$ cat config.mk
export PLATFORM = asap7
export DESIGN_NAME = delay_line_mc
export DESIGN_NICKNAME = d
export VERILOG_FILES = /design/src/rtl/delay_line_mc.sv
export SDC_FILE = /design/constraint.sdc
export NUM_CORES = 1
export LEC_CHECK = 0
export BUFFER_PORTS_ARGS = -buffer_cell BUFx2_ASAP7_75t_R
export CAP_MARGIN = 15
export CELL_PAD_IN_SITES_DETAIL_PLACEMENT = 0
export CELL_PAD_IN_SITES_GLOBAL_PLACEMENT = 2
export CORE_MARGIN = 2
export CORE_UTILIZATION = 35
export CORNER = BC
export CTS_BUF_LIST = BUFx2_ASAP7_75t_R
export DETAILED_ROUTE_END_ITERATION = 7
export GPL_TIMING_DRIVEN = 0
export MAX_ROUTING_LAYER = M5
export PLACE_DENSITY_LB_ADDON = 0.1
export SLEW_MARGIN = 20
export SYNTH_ARGS = -nofsm -noshare
export SYNTH_HDL_FRONTEND = slang
export SYNTH_SLANG_ARGS = --single-unit
$ cat constraint.sdc
# times in ps, capacitances in fF
create_clock -name clk -period 883 [get_ports clk]
set_input_delay 176.6 -clock clk [delete_from_list [all_inputs] [get_ports clk]]
set_output_delay 176.6 -clock clk [all_outputs]
set_load 2 [all_outputs]
$ cat src/rtl/delay_line_mc.sv
// delay_line_mc -- multi-channel programmable delay line.
//
// Each channel has a circular buffer of MAX_DEPTH entries. All channels share
// one write pointer. The delay D is counted in valid beats. The output of the
// beat that writes sample n carries sample n-(D-1), and it appears one clock
// after that beat. Changing the delay to another legal value flushes priming:
// the fill counter restarts. An illegal delay value (0 or > MAX_DEPTH) is
// ignored and sets a sticky cfg_error flag.
//
// Optional feature: define DELAY_LINE_MC_SUM_EN to add sum_data. This output
// is the signed sum of all delayed channels and is registered with out_data.
//
// Ports:
//   clk        rising-edge clock
//   reset      synchronous, active-high reset
//   in_valid   in_data holds one sample per channel this cycle
//   in_data    NUM_CHANNELS x DATA_SIZE samples, two's complement
//   enable     output gate (the buffer keeps running when enable is 0)
//   delay_sel  requested delay in beats, legal range 1..MAX_DEPTH
//   out_valid  out_data holds a valid delayed sample set
//   out_data   NUM_CHANNELS x FULL_SIZE sign-extended samples, 0 when not valid
//   sum_data   (DELAY_LINE_MC_SUM_EN only) signed sum of the delayed channels
//   cfg_error  sticky flag for an illegal delay request
module delay_line_mc #(
    parameter int DATA_SIZE    = 16,
    parameter int FULL_SIZE    = 20,
    parameter int NUM_CHANNELS = 4,
    parameter int MAX_DEPTH    = 8,
    localparam int DW          = $clog2(MAX_DEPTH + 1)
) (
    input  logic                               clk,
    input  logic                               reset,
    input  logic                               in_valid,
    input  logic [NUM_CHANNELS*DATA_SIZE-1:0]  in_data,
    input  logic                               enable,
    input  logic [DW-1:0]                      delay_sel,
    output logic                               out_valid,
    output logic [NUM_CHANNELS*FULL_SIZE-1:0]  out_data,
`ifdef DELAY_LINE_MC_SUM_EN
    output logic signed [FULL_SIZE+$clog2(NUM_CHANNELS)-1:0] sum_data,
`endif
    output logic                               cfg_error
);

    localparam int              PW       = $clog2(MAX_DEPTH);
    localparam int              IW       = DW + 1;
    localparam logic [DW-1:0]   MAX_D    = DW'(MAX_DEPTH);
    localparam logic [DW-1:0]   ONE_D    = DW'(1);
    localparam logic [PW-1:0]   LAST_PTR = PW'(MAX_DEPTH - 1);

    logic [PW-1:0]                      wr_ptr_q, wr_ptr_d;
    logic [DW-1:0]                      fill_q, fill_d;
    logic [DW-1:0]                      dly_q, dly_d;
    logic [DW-1:0]                      dly_eff, fill_eff;
    logic                               cfg_error_q, cfg_error_d;
    logic                               out_valid_q, out_valid_d;
    logic [NUM_CHANNELS*FULL_SIZE-1:0]  out_data_q, out_data_d;
    logic [NUM_CHANNELS*FULL_SIZE-1:0]  rd_flat;
    logic                               sel_legal, flush, primed, fire;
    logic [IW-1:0]                      ptr_x, back_x, idx_x;
    logic [PW-1:0]                      rd_idx;

`ifdef DELAY_LINE_MC_SUM_EN
    localparam int SW = FULL_SIZE + $clog2(NUM_CHANNELS);
    logic signed [FULL_SIZE-1:0] rd_chan [NUM_CHANNELS];
    logic signed [SW-1:0]        sum_all, sum_q;
`endif

    always_comb begin
        sel_legal   = (delay_sel != '0) && (delay_sel <= MAX_D);
        flush       = sel_legal && (delay_sel != dly_q);
        // In a flush cycle the new delay and an empty fill count already
        // apply, so a beat in that cycle counts as the first one afterwards.
        dly_eff     = flush ? delay_sel : dly_q;
        fill_eff    = flush ? '0 : fill_q;
        dly_d       = dly_eff;
        cfg_error_d = cfg_error_q | ~sel_legal;
        primed      = ({1'b0, fill_eff} + IW'(1)) >= {1'b0, dly_eff};
        fire        = in_valid & enable & primed;

        if (in_valid) begin
            fill_d   = (fill_eff == MAX_D) ? fill_eff : fill_eff + ONE_D;
            wr_ptr_d = (wr_ptr_q == LAST_PTR) ? '0 : wr_ptr_q + PW'(1);
        end else begin
            fill_d   = fill_eff;
            wr_ptr_d = wr_ptr_q;
        end

        // Read index is (wr_ptr - (D-1)) mod MAX_DEPTH. The extra bit keeps
        // the wrap correct when MAX_DEPTH is not a power of two.
        ptr_x  = IW'(wr_ptr_q);
        back_x = IW'(dly_eff) - IW'(1);
        idx_x  = (ptr_x >= back_x) ? (ptr_x - back_x)
                                   : (ptr_x + IW'(MAX_DEPTH) - back_x);
        rd_idx = idx_x[PW-1:0];

        out_valid_d = fire;
        out_data_d  = fire ? rd_flat : '0;
    end

    genvar gi;
    generate
        for (gi = 0; gi < NUM_CHANNELS; gi++) begin : g_ch
            logic signed [DATA_SIZE-1:0] in_s;
            logic signed [FULL_SIZE-1:0] wr_ext;
            logic signed [FULL_SIZE-1:0] rd_s;
            logic [FULL_SIZE-1:0]        mem_q [MAX_DEPTH];

            assign in_s   = in_data[gi*DATA_SIZE +: DATA_SIZE];
            assign wr_ext = FULL_SIZE'(in_s);
            // D=1 means the sample being written now. Bypass the array so that
            // the read happens before the write in the same beat.
            assign rd_s   = (dly_eff == ONE_D) ? wr_ext : mem_q[rd_idx];
            assign rd_flat[gi*FULL_SIZE +: FULL_SIZE] = rd_s;
`ifdef DELAY_LINE_MC_SUM_EN
            assign rd_chan[gi] = rd_s;
`endif

            always_ff @(posedge clk) begin
                if (reset) begin
                    for (int i = 0; i < MAX_DEPTH; i++) begin
                        mem_q[i] <= '0;
                    end
                end else if (in_valid) begin
                    mem_q[wr_ptr_q] <= wr_ext;
                end
            end
        end
    endgenerate

    always_ff @(posedge clk) begin
        if (reset) begin
            wr_ptr_q    <= '0;
            fill_q      <= '0;
            dly_q       <= ONE_D;
            cfg_error_q <= 1'b0;
            out_valid_q <= 1'b0;
            out_data_q  <= '0;
        end else begin
            wr_ptr_q    <= wr_ptr_d;
            fill_q      <= fill_d;
            dly_q       <= dly_d;
            cfg_error_q <= cfg_error_d;
            out_valid_q <= out_valid_d;
            out_data_q  <= out_data_d;
        end
    end

    assign out_valid = out_valid_q;
    assign out_data  = out_data_q;
    assign cfg_error = cfg_error_q;

`ifdef DELAY_LINE_MC_SUM_EN
    // The sum width has log2(NUM_CHANNELS) growth bits, so it cannot overflow.
    always_comb begin
        sum_all = '0;
        for (int c = 0; c < NUM_CHANNELS; c++) begin
            sum_all = sum_all + SW'(rd_chan[c]);
        end
    end

    always_ff @(posedge clk) begin
        if (reset) begin
            sum_q <= '0;
        end else begin
            sum_q <= fire ? sum_all : '0;
        end
    end

    assign sum_data = sum_q;
`endif

endmodule
==> impl_results.rst, run 1 <==
.. list-table::
   :header-rows: 1

   * - Metric
     - Value
   * - Total Nets Final
     - 3855
   * - Normalized max-slew margin
     - 60.4%
   * - Startpoint type of the worst setup path
     - primary input
   * - Crit path DAT
     - 708 ps
   * - Die Footprint
     - 0.00168 mm^2
   * - Synth Instances
     - 3587
   * - Average footprint of a synthesized cell
     - ~0.13 um^2
   * - Area fraction in compound gates after synthesis
     - 41.8%
   * - Max Fclk
     - ~1600 MHz
   * - Number of buffers on the longest clock path
     - 3
   * - Count of input and output buffers
     - 84
   * - Syn Nets
     - 3660
   * - Clk Latency, worst-skew pair
     - just over 100 ps
   * - Register area
     - 172 um^2
   * - TritonCTS clock tree
     - built
   * - Final slew viol count
     - 0
   * - Placeable core region
     - 0.00135 mm^2
   * - Placed wire-length estimate after detailed placement
     - 15.2 mm
   * - Xor-xnor portion of the synthesized cell area
     - 0.369%
   * - DR vias
     - 40884
   * - Switching share of power
     - a little over a third
   * - Die boundary width
     - 41.0 um
   * - Static leakage
     - 321 nW
   * - Total power draw
     - roughly 2.5 mW
   * - Maximum Capacitance Violations
     - 0
   * - Root Buffer Master
     - BUFx2
   * - Post-layout instance count excluding filler cells
     - 4203
   * - Dpl cell area
     - 495 um^2
   * - Pin count of the biggest net entering global routing
     - 16
   * - Internal power
     - 1.59 mW
   * - Die outline height
     - 41.0 um
   * - Arithmetic-cell share of the synthesized area counting full adders, half adders and majority gates
     - less than 1%
   * - Wire length of the first global-routing pass
     - 26.5 mm
   * - Via count of the first global-routing pass
     - approximately 35000
   * - Length of the first detailed-routing pass in iterations
     - 5
   * - TritonCTS buffer count
     - 109
   * - Type of the most critical hold path
     - reg2reg
   * - Combinational fraction of design power
     - 30.7%
   * - Clock share of power
     - 26.5%
   * - Post-CTS repair timing setup buffer count
     - 0
   * - Result of the run
     - finished clean
   * - Dominant combinational cell family by area after synthesis
     - compound AO/OA/AOI/OAI gates
   * - Yosys reg bits
     - 589
   * - Total global routing overflow
     - 0
   * - Critical Path Fanout Max
     - 10
   * - Crit path to
     - out_data[59]
   * - Vias per cell
     - 9.73
   * - M4 Routed Length
     - around 2.1 mm
   * - Fraction of layout cells with a size suffix above 1
     - 38.2%
   * - Count of cells along the worst register-to-register path
     - 16
   * - Post-synth top area share
     - 35.9%
   * - Clock Pin Slew Worst Setup and Hold Paths
     - around 17 ps
   * - Post-Synthesis Cell Area
     - 479 um^2
   * - Ant. Diodes
     - 0
   * - Starting Density
     - 35.3%
   * - Number of standard-cell rows in the floorplan
     - 136
   * - Sequential cell area fraction in the yosys report
     - 35.9%
   * - Number of instances resized during post-cts repair
     - 0
   * - Power density relative to cell area
     - 4940 mW/mm^2
   * - Leading post-synthesis cells by cell area
     - DFFHQNx1 36%, OAI21x1 9.5%, OA21x2 8.8%
   * - Aggregate routed wire length
     - between 20 and 25 mm
   * - Final Hold Vio Count
     - 0
   * - Post-route DRC
     - 0
   * - Post-CTS Hold Buffers
     - 0
   * - Clock Skew
     - about 11 ps
   * - Yosys warning count
     - 1
   * - Count of endpoints failing setup in the final report
     - 0
   * - Crit Reg-Reg Startpoint
     - dly_q[0]
   * - RePlAce Congestion
     - 0.696
   * - Number of distinct library cells after synthesis
     - 44
   * - Number of fill cells
     - 6733
   * - Category of the worst setup path capture point
     - flip-flop
   * - Startpoint of the most critical setup path
     - delay_sel[3]
   * - Highest routed metal layer
     - M5
   * - Required time of the critical path
     - 961 ps
   * - Crit Path Class
     - in2reg
   * - H-Tree Level Count
     - 3
   * - Register-to-register setup slack
     - 335 ps
   * - Overall routing resource usage
     - around 18%
   * - M3 Routed Length
     - 9.76 mm
   * - Proportion of power drawn by flip-flops and latches
     - 42.8%
   * - Simple logic cell fraction of the synthesized area
     - a little under an eighth
   * - RSZ-0062 raised after global routing
     - no
   * - Net switching power of the design
     - ~0.9 mW
   * - Min cycle time layout
     - 630 ps
   * - Largest area contributor in the synthesized netlist
     - DFFHQNx1
   * - DR WL/cell
     - 4.79 um
   * - Combined area of the multi-input logic cells
     - 257 um^2
   * - Final Instance Area
     - between 500 and 600 um^2
   * - Fin crit share
     - 71.4%
   * - WL M2
     - 7.34 mm
   * - Post-route core utilization
     - between 30% and 40%
   * - # placed instances
     - 4012
   * - VDD IR-drop max
     - 0.00132 V
   * - Top-Level Pins
     - 154
   * - Sink count of the clock tree
     - 589
   * - Slew at the pin closest to its max-slew limit
     - 127 ps
   * - Capture instance of the worst register-to-register path
     - out_data[59]
   * - Antenna Violating Nets Remaining
     - 0
   * - Relative area change from synthesis to final layout
     - 6.19%
   * - DRT iter0 DRCs
     - approximately 940
   * - Setup_tns
     - 0 ps
==> critical path: stages <==
cell and delay [ps]:
BUFx2 17, BUFx6f 19, AOI22x1 42, AND2x4 25, BUFx3 22, BUFx2 36, XNOR2x2 34, FAx1 55
BUFx2 35, BUFx2 31, NOR2x1 25, BUFx2 31, BUFx2 35, AO32x1 31, OR4x1 26, OA21x2 19
AOI221x1 24
==> worst min-delay path by stage <==
stage | from | to | slack (ps) | depth (start not counted)
final | cfg_error | cfg_error | 37 | 1
after detailed placement | cfg_error | cfg_error | 37 | 1
after CTS | cfg_error | cfg_error | 37 | 1
after floorplan | cfg_error | cfg_error | 35 | 1
after global placement | cfg_error | cfg_error | 37 | 1
after global routing | cfg_error | cfg_error | 38 | 1
==> synthesized netlist by cell type (all sizes together) <==
| master | number |
|---|---|
| OR3 | 177 |
| OA21 | 414 |
| AO211 | 35 |
| AO32 | 168 |
| AOI22 | 9 |
| XNOR2 | 10 |
| AND4 | 79 |
| DFFHQN | 589 |
| AOI211 | 36 |
| OAI21 | 389 |
| AO21 | 202 |
| BUF | 485 |
| AO221 | 103 |
| FA | 1 |
| AO22 | 79 |
| NOR3 | 2 |
| AND2 | 14 |
| AOI221 | 27 |
| NOR2 | 49 |
| OR5 | 7 |
| MAJ | 2 |
| AND3 | 18 |
| XOR2 | 1 |
| OA31 | 42 |
| INV | 276 |
| AOI21 | 18 |
| OR2 | 69 |
| AND5 | 5 |
| OA211 | 62 |
| OA22 | 46 |
| AO31 | 14 |
| OR4 | 146 |
| NAND2 | 13 |
==> power by group through the flow <==
stage,clock network [mW],logic (mW),registers [mW]
after global placement,0,0.751,1.11
after floorplan,0,0.581,1.11
after global routing,0.707,0.784,1.07
after detailed placement,0,0.756,1.11
final,0.666,0.772,1.07
after CTS,0.667,0.758,1.07
==> through the flow <==
| stage | setup slack, ps | hold slack (ps) |
|---|---|---|
| floorplan | 303 | 35.4 |
| global placement | 178 | 36.6 |
| detailed placement | 175 | 36.9 |
| CTS | 275 | 37.1 |
| global route | 265 | 37.9 |
| finish | 253 | 36.7 |
==> final cells by class <==
| class | count | share of cell area (%) |
|---|---|---|
| Clock buffer | 160 | 2.29 |
| Multi-Input combinational cell | 2237 | 50.6 |
| Timing Repair Buffer | 84 | 1.20 |
| Buffer | 485 | 7.40 |
| Clock inverter | 31 | 0.376 |
| Inverter | 276 | 2.38 |
| Sequential cell | 589 | 33.8 |
| Tap cell | 341 | 1.96 |
==> placed cells by master, fill, tap and decap left out, types with 62 or more instances in the layout <==
cell	synthesis	routed
DFFHQNx1	589	589
AND4x1	78	78
AO32x1	168	168
AO221x1	103	103
OR4x1	146	146
OR2x2	69	69
AO21x1	202	202
INVx1	274	274
OA211x2	62	62
OA21x2	414	414
OR3x1	177	177
AO22x1	78	78
OAI21x1	389	389
BUFx2	419	663
==> kinds of logic after synthesis <==
logic type / count (synthesis)
adders and majority gates: 3
and+or+nand+nor: 579
DFF: 589
AOI/OAI and AO/OA: 1644
xor gates and xnor gates: 11
buffers and inverters: 761
==> registers in the layout (all words and copies together), names as in the netlist <==
register	flops
cfg_error	1
wr_ptr_q	3
g_ch.mem_q	512
out_data	64
dly_q	4
fill_q	4
out_valid	1
==> per-layer routing <==
metal	vias to the layer above	global-route usage, %
M7	-	-
M4	493	4.40
M3	3249	28.4
M5	0	4.41
M2	23429	29.7
M6	0	-
M1	13713	-
Note: power is estimated with default switching activity, not from simulation.
==> run 2: changes to the inputs <==
--- a/config.mk
+++ b/config.mk
@@ -5,6 +5,7 @@
 export SDC_FILE = /design/constraint.sdc
 export NUM_CORES = 1
 export LEC_CHECK = 0
+export ABC_AREA = 1
 export BUFFER_PORTS_ARGS = -buffer_cell BUFx2_ASAP7_75t_R
 export CAP_MARGIN = 15
 export CELL_PAD_IN_SITES_DETAIL_PLACEMENT = 0
==> constraint.sdc (replaced) <==
# times in ps, capacitances in fF
create_clock -name clk -period 546 [get_ports clk]
set_input_delay 109.2 -clock clk [delete_from_list [all_inputs] [get_ports clk]]
set_output_delay 109.2 -clock clk [all_outputs]
set_load 2 [all_outputs]
==> run 2 against run 1 <==
Effect of this change:
- critical endpoint is now out_data[49]
- cell count shrank 7.0%
- clock skew shrank 1.7 ps
- non-clock buffer count shrank 109
- clock power grew 58%
- clock-buffer cell count grew 4
- via count shrank 21%
- die area shrank 11%
- critical path depth grew 1
- first-iteration DRC count shrank 32%
- sequential power grew 58%
- global-route usage shrank 3.1 points
==> impl_results.rst, run 2 <==
.. list-table::
   :header-rows: 1

   * - Metric
     - Value
   * - Result of the run
     - finished clean
   * - Relative area change from synthesis to final layout
     - 7.57%
   * - M3 Routed Length
     - 6.96 mm
   * - Number of fill cells
     - 6056
   * - Total Nets Final
     - about 3600
   * - Post-route core utilization
     - a little under two fifths
   * - Flip-flop cell with the highest count after synthesis
     - DFFHQNx1
   * - TritonCTS clock tree
     - built
   * - Final Instance Area
     - 449 um^2
   * - Average footprint of a synthesized cell
     - ~0.13 um^2
   * - Post-synth top area share
     - between 40% and 50%
   * - Required time of the critical path
     - between 600 and 700 ps
   * - WL M2
     - 5.85 mm
   * - RSZ-0062 raised after global routing
     - no
   * - M4 Routed Length
     - 1.23 mm
   * - Placeable core region
     - 0.00118 mm^2
   * - Count of cells along the worst register-to-register path
     - 15
   * - Capture instance of the worst register-to-register path
     - out_data[49]
   * - Syn Nets
     - approximately 3400
   * - Min cycle time layout
     - between 400 and 500 ps
   * - Number of distinct library cells after synthesis
     - 30
   * - Yosys warning count
     - 1
   * - H-Tree Level Count
     - 3
   * - Largest incremental delay on the critical path
     - 44 ps
   * - Crit Reg-Reg Startpoint
     - dly_q[0]
   * - Synth Instances
     - 3278
   * - Root Buffer Master
     - BUFx2
   * - DR vias
     - around 32000
   * - Most common cell after layout, fill and taps aside
     - INVx1
   * - Worst min-delay path startpoint
     - in_valid
   * - RePlAce Congestion
     - 0.638
   * - Final Hold Vio Count
     - 0
   * - Placed wire-length estimate after detailed placement
     - a little over 10 mm
   * - Area fraction in compound gates after synthesis
     - 29.9%
   * - Pin count of the biggest net entering global routing
     - 15
   * - Clock Skew
     - ~9 ps
   * - VDD IR-drop max
     - 0.00283 V
   * - Sequential cell area fraction in the yosys report
     - 41.1%
   * - Max Fclk
     - 2390 MHz
   * - Sink count of the clock tree
     - around 600
   * - Post-CTS Hold Buffers
     - 0
   * - Largest delay share family, worst path
     - buffers and inverters
   * - Die boundary width
     - 38.6 um
   * - Simple logic cell fraction of the synthesized area
     - 15.9%
   * - Total power draw
     - approximately 3.6 mW
   * - Power density relative to cell area
     - 8050 mW/mm^2
   * - Library cell contributing the largest single delay on the critical path
     - BUFx2
   * - Fin crit share
     - 76.6%
   * - Top-Level Pins
     - 154
   * - Crit path DAT
     - 493 ps
   * - Count of endpoints failing setup in the final report
     - 0
   * - Normalized max-slew margin
     - between 60 and 70%
   * - Overall routing resource usage
     - 14.8%
   * - Most numerous cell in the Yosys netlist
     - INVx1
   * - Wire length of the first global-routing pass
     - around 20 mm
   * - Flip-flop count of the largest register, all copies and words added
     - 512
   * - Via count of the first global-routing pass
     - 28010
   * - Yosys reg bits
     - 589
   * - TritonCTS buffer count
     - 108
   * - Dominant combinational cell family by area after synthesis
     - compound AO/OA/AOI/OAI gates
   * - Maximum Capacitance Violations
     - 0
   * - Vias per cell
     - 8.24
   * - Antenna Violating Nets Remaining
     - 0
   * - Highest routed metal layer
     - M5
   * - Die Footprint
     - 0.00149 mm^2
   * - Fraction of layout cells with a size suffix above 1
     - 19.0%
   * - Register ranked first by flip-flop count
     - g_ch.mem_q
   * - Leading post-synthesis cells by cell area
     - DFFHQNx1 41%, AO32x1 13%, NOR2x1 9.8%
   * - Number of cells on the worst hold path
     - 2
   * - Static leakage
     - between 200 and 300 nW
   * - Commonest cells after routing, fill and taps aside
     - 597 x INVx1, 589 x DFFHQNx1, 581 x BUFx2
   * - Type of the most critical hold path
     - in2reg
   * - Arithmetic-cell share of the synthesized area counting full adders, half adders and majority gates
     - 0.0803%
   * - Number of buffers and inverters on the critical path
     - 5
   * - Dpl cell area
     - 436 um^2
   * - Startpoint type of the worst setup path
     - primary input
   * - Total global routing overflow
     - 0
   * - Register-to-register setup slack
     - 132 ps
   * - Die outline height
     - 38.6 um
   * - Ant. Diodes
     - 0
   * - DRT iter0 DRCs
     - 636
   * - Clock Pin Slew Worst Setup and Hold Paths
     - 19 ps
   * - Starting Density
     - 35.4%
   * - Crit Path Class
     - in2reg
   * - Async SR Flop Fraction
     - 0%
   * - Post-CTS repair timing setup buffer count
     - 0
   * - Slew at the pin closest to its max-slew limit
     - 109 ps
   * - Final slew viol count
     - 0
   * - DR WL/cell
     - 3.72 um
   * - Most common cell type on the critical path
     - OAI21x1
   * - Post-route DRC
     - 0
   * - Category of the worst setup path capture point
     - flip-flop
   * - Number of instances resized during post-cts repair
     - 0
   * - Worst hold path endpoint
     - fill_q[3]
   * - Critical Path Fanout Max
     - 10
   * - Length of the first detailed-routing pass in iterations
     - 4
   * - Number of buffers on the longest clock path
     - 3
   * - Largest area contributor in the synthesized netlist
     - DFFHQNx1
   * - Post-Synthesis Cell Area
     - 418 um^2
   * - Clk Latency, worst-skew pair
     - approximately 94 ps
   * - Setup_tns
     - 0 ps
   * - Cell chain of the critical path
     - BUFx2, NOR2x2, NAND2x1, NOR2x1, OAI21x1, NAND3x1, BUFx2, FAx1, XNOR2x2, INVx1, NOR2x1, OAI21x1, NAND2x1, INVx3, BUFx3, AOI21x1, OAI21x1, AOI21x1
   * - Count of input and output buffers
     - 120
   * - Top cell types by occurrence after synthesis
     - 597 x INVx1, 589 x DFFHQNx1, 467 x NOR2x1
   * - Xor-xnor portion of the synthesized cell area
     - less than 1%
   * - Aggregate routed wire length
     - 14.5 mm
   * - Number of standard-cell rows in the floorplan
     - roughly 130
-- run 2: cell count changes after synthesis, moves of 103 or more --
cell	previous run	this run
NOR2x1	49	467
OA21x2	414	6
INVx1	274	597
AO32x1	168	448
AOI21x1	18	246
AO21x1	202	4
OR3x1	177	0
OR4x1	146	0
BUFx2	419	297
NAND3x1	0	104
AO221x1	103	0
-- run 2: worst max path at each step --
stage / from / end / cells past startpoint
4_1_cts: dly_q[0] / out_data[19] / 15
3_3_place_gp: delay_sel[2] / out_data[10] / 18
6_report: delay_sel[2] / out_data[49] / 18
2_1_floorplan: delay_sel[3] / out_data[29] / 16
5_1_grt: dly_q[0] / out_data[49] / 15
3_5_place_dp: delay_sel[2] / out_data[10] / 18
-- run 2: layer usage --
metal	up-vias	GRT usage, %
M6	0	-
M2	18331	26.0
M1	11608	-
M3	1913	23.1
M4	334	3.51
M5	0	2.61
M7	-	-
-- run 2: final cells by class --
| type | instances | area [um^2] | share of cell area (%) |
|---|---|---|---|
| flip-flops and latches | 589 | 172 | 38.2 |
| repair buffers | 120 | 8.75 | 1.95 |
| clock inverters | 28 | 1.66 | 0.370 |
| multi-input cells | 1749 | 194 | 43.1 |
| plain buffers | 340 | 26.0 | 5.78 |
| well taps | 318 | 9.27 | 2.06 |
| inverters | 600 | 26.3 | 5.85 |
| clock buffers | 164 | 12.0 | 2.66 |
-- run 2: cells by family (layout without fill, tap and decap cells) --
family | count (synthesis) | count (layout)
adders and majority gates | 2 | 2
xor gates and xnor gates | 12 | 12
buffers and inverters | 940 | 1252
DFF | 589 | 589
AOI/OAI and AO/OA | 1066 | 1066
and+or+nand+nor | 669 | 669
-- run 2: power breakdown --
| group | leakage [nW] | internal (mW) | switching (mW) |
|---|---|---|---|
| Combinational | 156 | 0.214 | 0.670 |
| Clock | 8.08 | 0.405 | 0.642 |
| Sequential | 96.9 | 1.67 | 0.0179 |
-- run 2: per-stage QoR --
stage	setup WS (ps)	hold slack, ps	cells
5_1_grt	122	15.9	3908
6_report	128	30.7	3908
3_5_place_dp	46.7	44.6	3716
2_1_floorplan	134	43.7	3278
3_3_place_gp	46.5	44.1	3716
4_1_cts	140	19.3	3908
==> run 3: changes to the inputs <==
==> constraint.sdc (replaced) <==
# times in ps, capacitances in fF
create_clock -name clk -period 350 [get_ports clk]
set_input_delay 70 -clock clk [delete_from_list [all_inputs] [get_ports clk]]
set_output_delay 70 -clock clk [all_outputs]
set_load 2 [all_outputs]
==> run 3 against run 2 <==
Effect of this change:
- sequential cell count unchanged
- first-iteration DRC count up 29%
- setup slack worse by 120 ps
- wire length up 2.1%
- cell count up 4.6%
- register-to-register slack worse by 120 ps
- power up 57%
- sequential share of layout area down 1.3 points
- via count up 2.3%
- sequential power up 56%
- non-clock buffer count up 192
- critical path type is now reg2reg
- largest power group unchanged
- highest routed layer unchanged
==> impl_results.rst, run 3 (synthesized netlist as in run 2, its figures left out) <==
.. list-table::
   :header-rows: 1

   * - Metric
     - Value
   * - Result of the run
     - finished clean
   * - Antenna Violating Nets Remaining
     - 0
   * - Worst min-delay path startpoint
     - in_data[25]
   * - Most common cell type on the critical path
     - AOI21x1
   * - Total Nets Final
     - 3774
   * - TritonCTS buffer count
     - approximately 110
   * - Vias per cell
     - roughly 8.1
   * - DRT iter0 DRCs
     - 818
   * - DR WL/cell
     - 3.64 um
   * - Capture instance of the worst register-to-register path
     - out_data[21]
   * - Via count of the first global-routing pass
     - just under 30000
   * - Final slew viol count
     - 0
   * - Max Fclk
     - about 2900 MHz
   * - Critical Path Fanout Max
     - 10
   * - Type of the most critical hold path
     - in2reg
   * - Most common cell after layout, fill and taps aside
     - BUFx2
   * - Die outline height
     - 38.6 um
   * - Crit path DAT
     - about 420 ps
   * - Clk Latency, worst-skew pair
     - 102 ps
   * - Cell chain of the critical path
     - AOI21x1, NOR2x1, XOR2x2, FAx1, XNOR2x2, BUFx3, NOR2x1, OAI21x1, NAND2x1, INVx3, BUFx6f, AOI21x1, OAI21x1, AOI21x1
   * - Required time of the critical path
     - 429 ps
   * - Ant. Diodes
     - 0
   * - Slew at the pin closest to its max-slew limit
     - 138 ps
   * - # placed instances
     - 3716
   * - Largest incremental delay on the critical path
     - 50 ps
   * - Clock Skew
     - approximately 14 ps
   * - Dpl cell area
     - ~440 um^2
   * - Fraction of layout cells with a size suffix above 1
     - 23.3%
   * - Crit Reg-Reg Startpoint
     - dly_q[0]
   * - Normalized max-slew margin
     - 57.0%
   * - Aggregate routed wire length
     - between 10 and 15 mm
   * - Register-to-register setup slack
     - 9 ps
   * - Relative area change from synthesis to final layout
     - 11.4%
   * - Top-Level Pins
     - around 150
   * - Commonest cells after routing, fill and taps aside
     - 733 x BUFx2, 594 x INVx1, 588 x DFFHQNx1
   * - Library cell contributing the largest single delay on the critical path
     - DFFHQNx2
   * - Post-route DRC
     - 0
   * - TritonCTS clock tree
     - built
   * - Sink count of the clock tree
     - between 500 and 600
   * - Count of input and output buffers
     - 120
   * - Length of the first detailed-routing pass in iterations
     - 5
   * - Pin count of the biggest net entering global routing
     - 15
   * - H-Tree Level Count
     - 3
   * - RePlAce Congestion
     - around 0.64
   * - Crit Path Class
     - reg2reg
   * - RSZ-0062 raised after global routing
     - yes
   * - Number of buffers on the longest clock path
     - 3
   * - Category of the worst setup path capture point
     - flip-flop
   * - Number of cells on the worst hold path
     - 5
   * - Overall routing resource usage
     - 15.1%
   * - Register ranked first by flip-flop count
     - g_ch.mem_q
   * - Die Footprint
     - approximately 0.0015 mm^2
   * - Final Instance Area
     - 466 um^2
   * - Total global routing overflow
     - 0
   * - VDD IR-drop max
     - 0.00298 V
   * - Flip-flop count of the largest register, all copies and words added
     - 512
   * - Clock Pin Slew Worst Setup and Hold Paths
     - 20 ps
   * - Die boundary width
     - just under 40 um
   * - Number of fill cells
     - roughly 6100
   * - Wire length of the first global-routing pass
     - ~20 mm
   * - Maximum Capacitance Violations
     - 0
   * - Placed wire-length estimate after detailed placement
     - 10.2 mm
   * - Placeable core region
     - 0.00118 mm^2
   * - Final Hold Vio Count
     - 0
   * - Count of endpoints failing setup in the final report
     - 0
   * - Startpoint type of the worst setup path
     - flip-flop
   * - Post-layout instance count excluding filler cells
     - 4086
   * - Number of standard-cell rows in the floorplan
     - 127
   * - Count of cells along the worst register-to-register path
     - 14
   * - Root Buffer Master
     - BUFx2
   * - Min cycle time layout
     - 341 ps
   * - DR vias
     - 32936
   * - Fin crit share
     - between 90 and 100%
   * - Power density relative to cell area
     - about 12000 mW/mm^2
   * - Static leakage
     - 272 nW
   * - Starting Density
     - between 30% and 40%
   * - Worst hold path endpoint
     - out_data[29]
==> run 3: timing repair <==
action                                  4_1_cts  5_1_grt
hold buffers                                134       37
resized for setup                             2        8
hold endpoints to repair                    571      231
gates cloned                                  0        3
setup buffers                                 2       16
pin swaps                                     1        3
endpoints found under the setup margin       62       43
==> run 3: final cells by class <==
class	count	area, um^2	share of cell area [%]
Inverter	600	26.4	5.67
Sequential cell	589	172	36.9
Buffer	340	27.1	5.82
Clock buffer	149	10.9	2.33
Tap cell	318	9.27	1.99
Multi-Input combinational cell	1749	195	41.9
Timing Repair Buffer	312	23.2	4.99
Clock inverter	29	1.74	0.373
==> run 3: where the power goes <==
group	switching, mW	internal (mW)	total [mW]
registers	0.0276	2.61	2.63
clock network	0.995	0.581	1.58
logic	1.08	0.411	1.49
total	2.10	3.60	5.70
==> run 3: stage by stage <==
| stage | util [%] | setup TNS [ps] | setup WS (ps) | total power, mW | hold slack, ps |
|---|---|---|---|---|---|
| floorplan | - | -285 | -6.32 | 3.78 | 43.7 |
| global placement | 37.1 | -4372 | -86.0 | 4.12 | 44.2 |
| detailed placement | 37.1 | -4601 | -88.8 | 4.13 | 44.5 |
| CTS | 39.0 | 0 | 1.25 | 5.66 | 0.0732 |
| global route | 39.4 | -7.66 | -2.29 | 5.86 | 0.472 |
| finish | 39.4 | 0 | 8.69 | 5.70 | 16.1 |
==> run 3: worst max-delay path by stage <==
stage | start | endpoint | slack [ps] | cells past startpoint
2_1_floorplan | delay_sel[3] | out_data[10] | -6 | 18
3_3_place_gp | delay_sel[2] | out_data[10] | -86 | 18
3_5_place_dp | delay_sel[2] | out_data[10] | -89 | 18
4_1_cts | dly_q[0] | out_data[10] | 1 | 15
5_1_grt | dly_q[0] | out_data[23] | -2 | 14
6_report | dly_q[0] | out_data[21] | 9 | 14
==> run 3: layer usage <==
metal  routed length [um]  share of wire, %  vias to the layer above  GRT usage, %
M1                      -                 -                    11969             -
M2                   5970                40                    18691          26.3
M3                   7160                48                     1946          23.8
M4                   1280               8.6                      330          3.80
M5                    452               3.0                        0          2.43
M6                      0                 0                        0             -
M7                      0                 0                        -             -
==> run 3: critical path: cells and delay by family (launching register included) <==
| kind | cells | cell delay [ps] |
|---|---|---|
| xor gates and xnor gates | 2 | 57 |
| adders and majority gates | 1 | 17 |
| and+or+nand+nor | 3 | 39 |
| AOI/OAI and AO/OA | 5 | 66 |
| buffers and inverters | 3 | 63 |
| DFF | 1 | 50 |
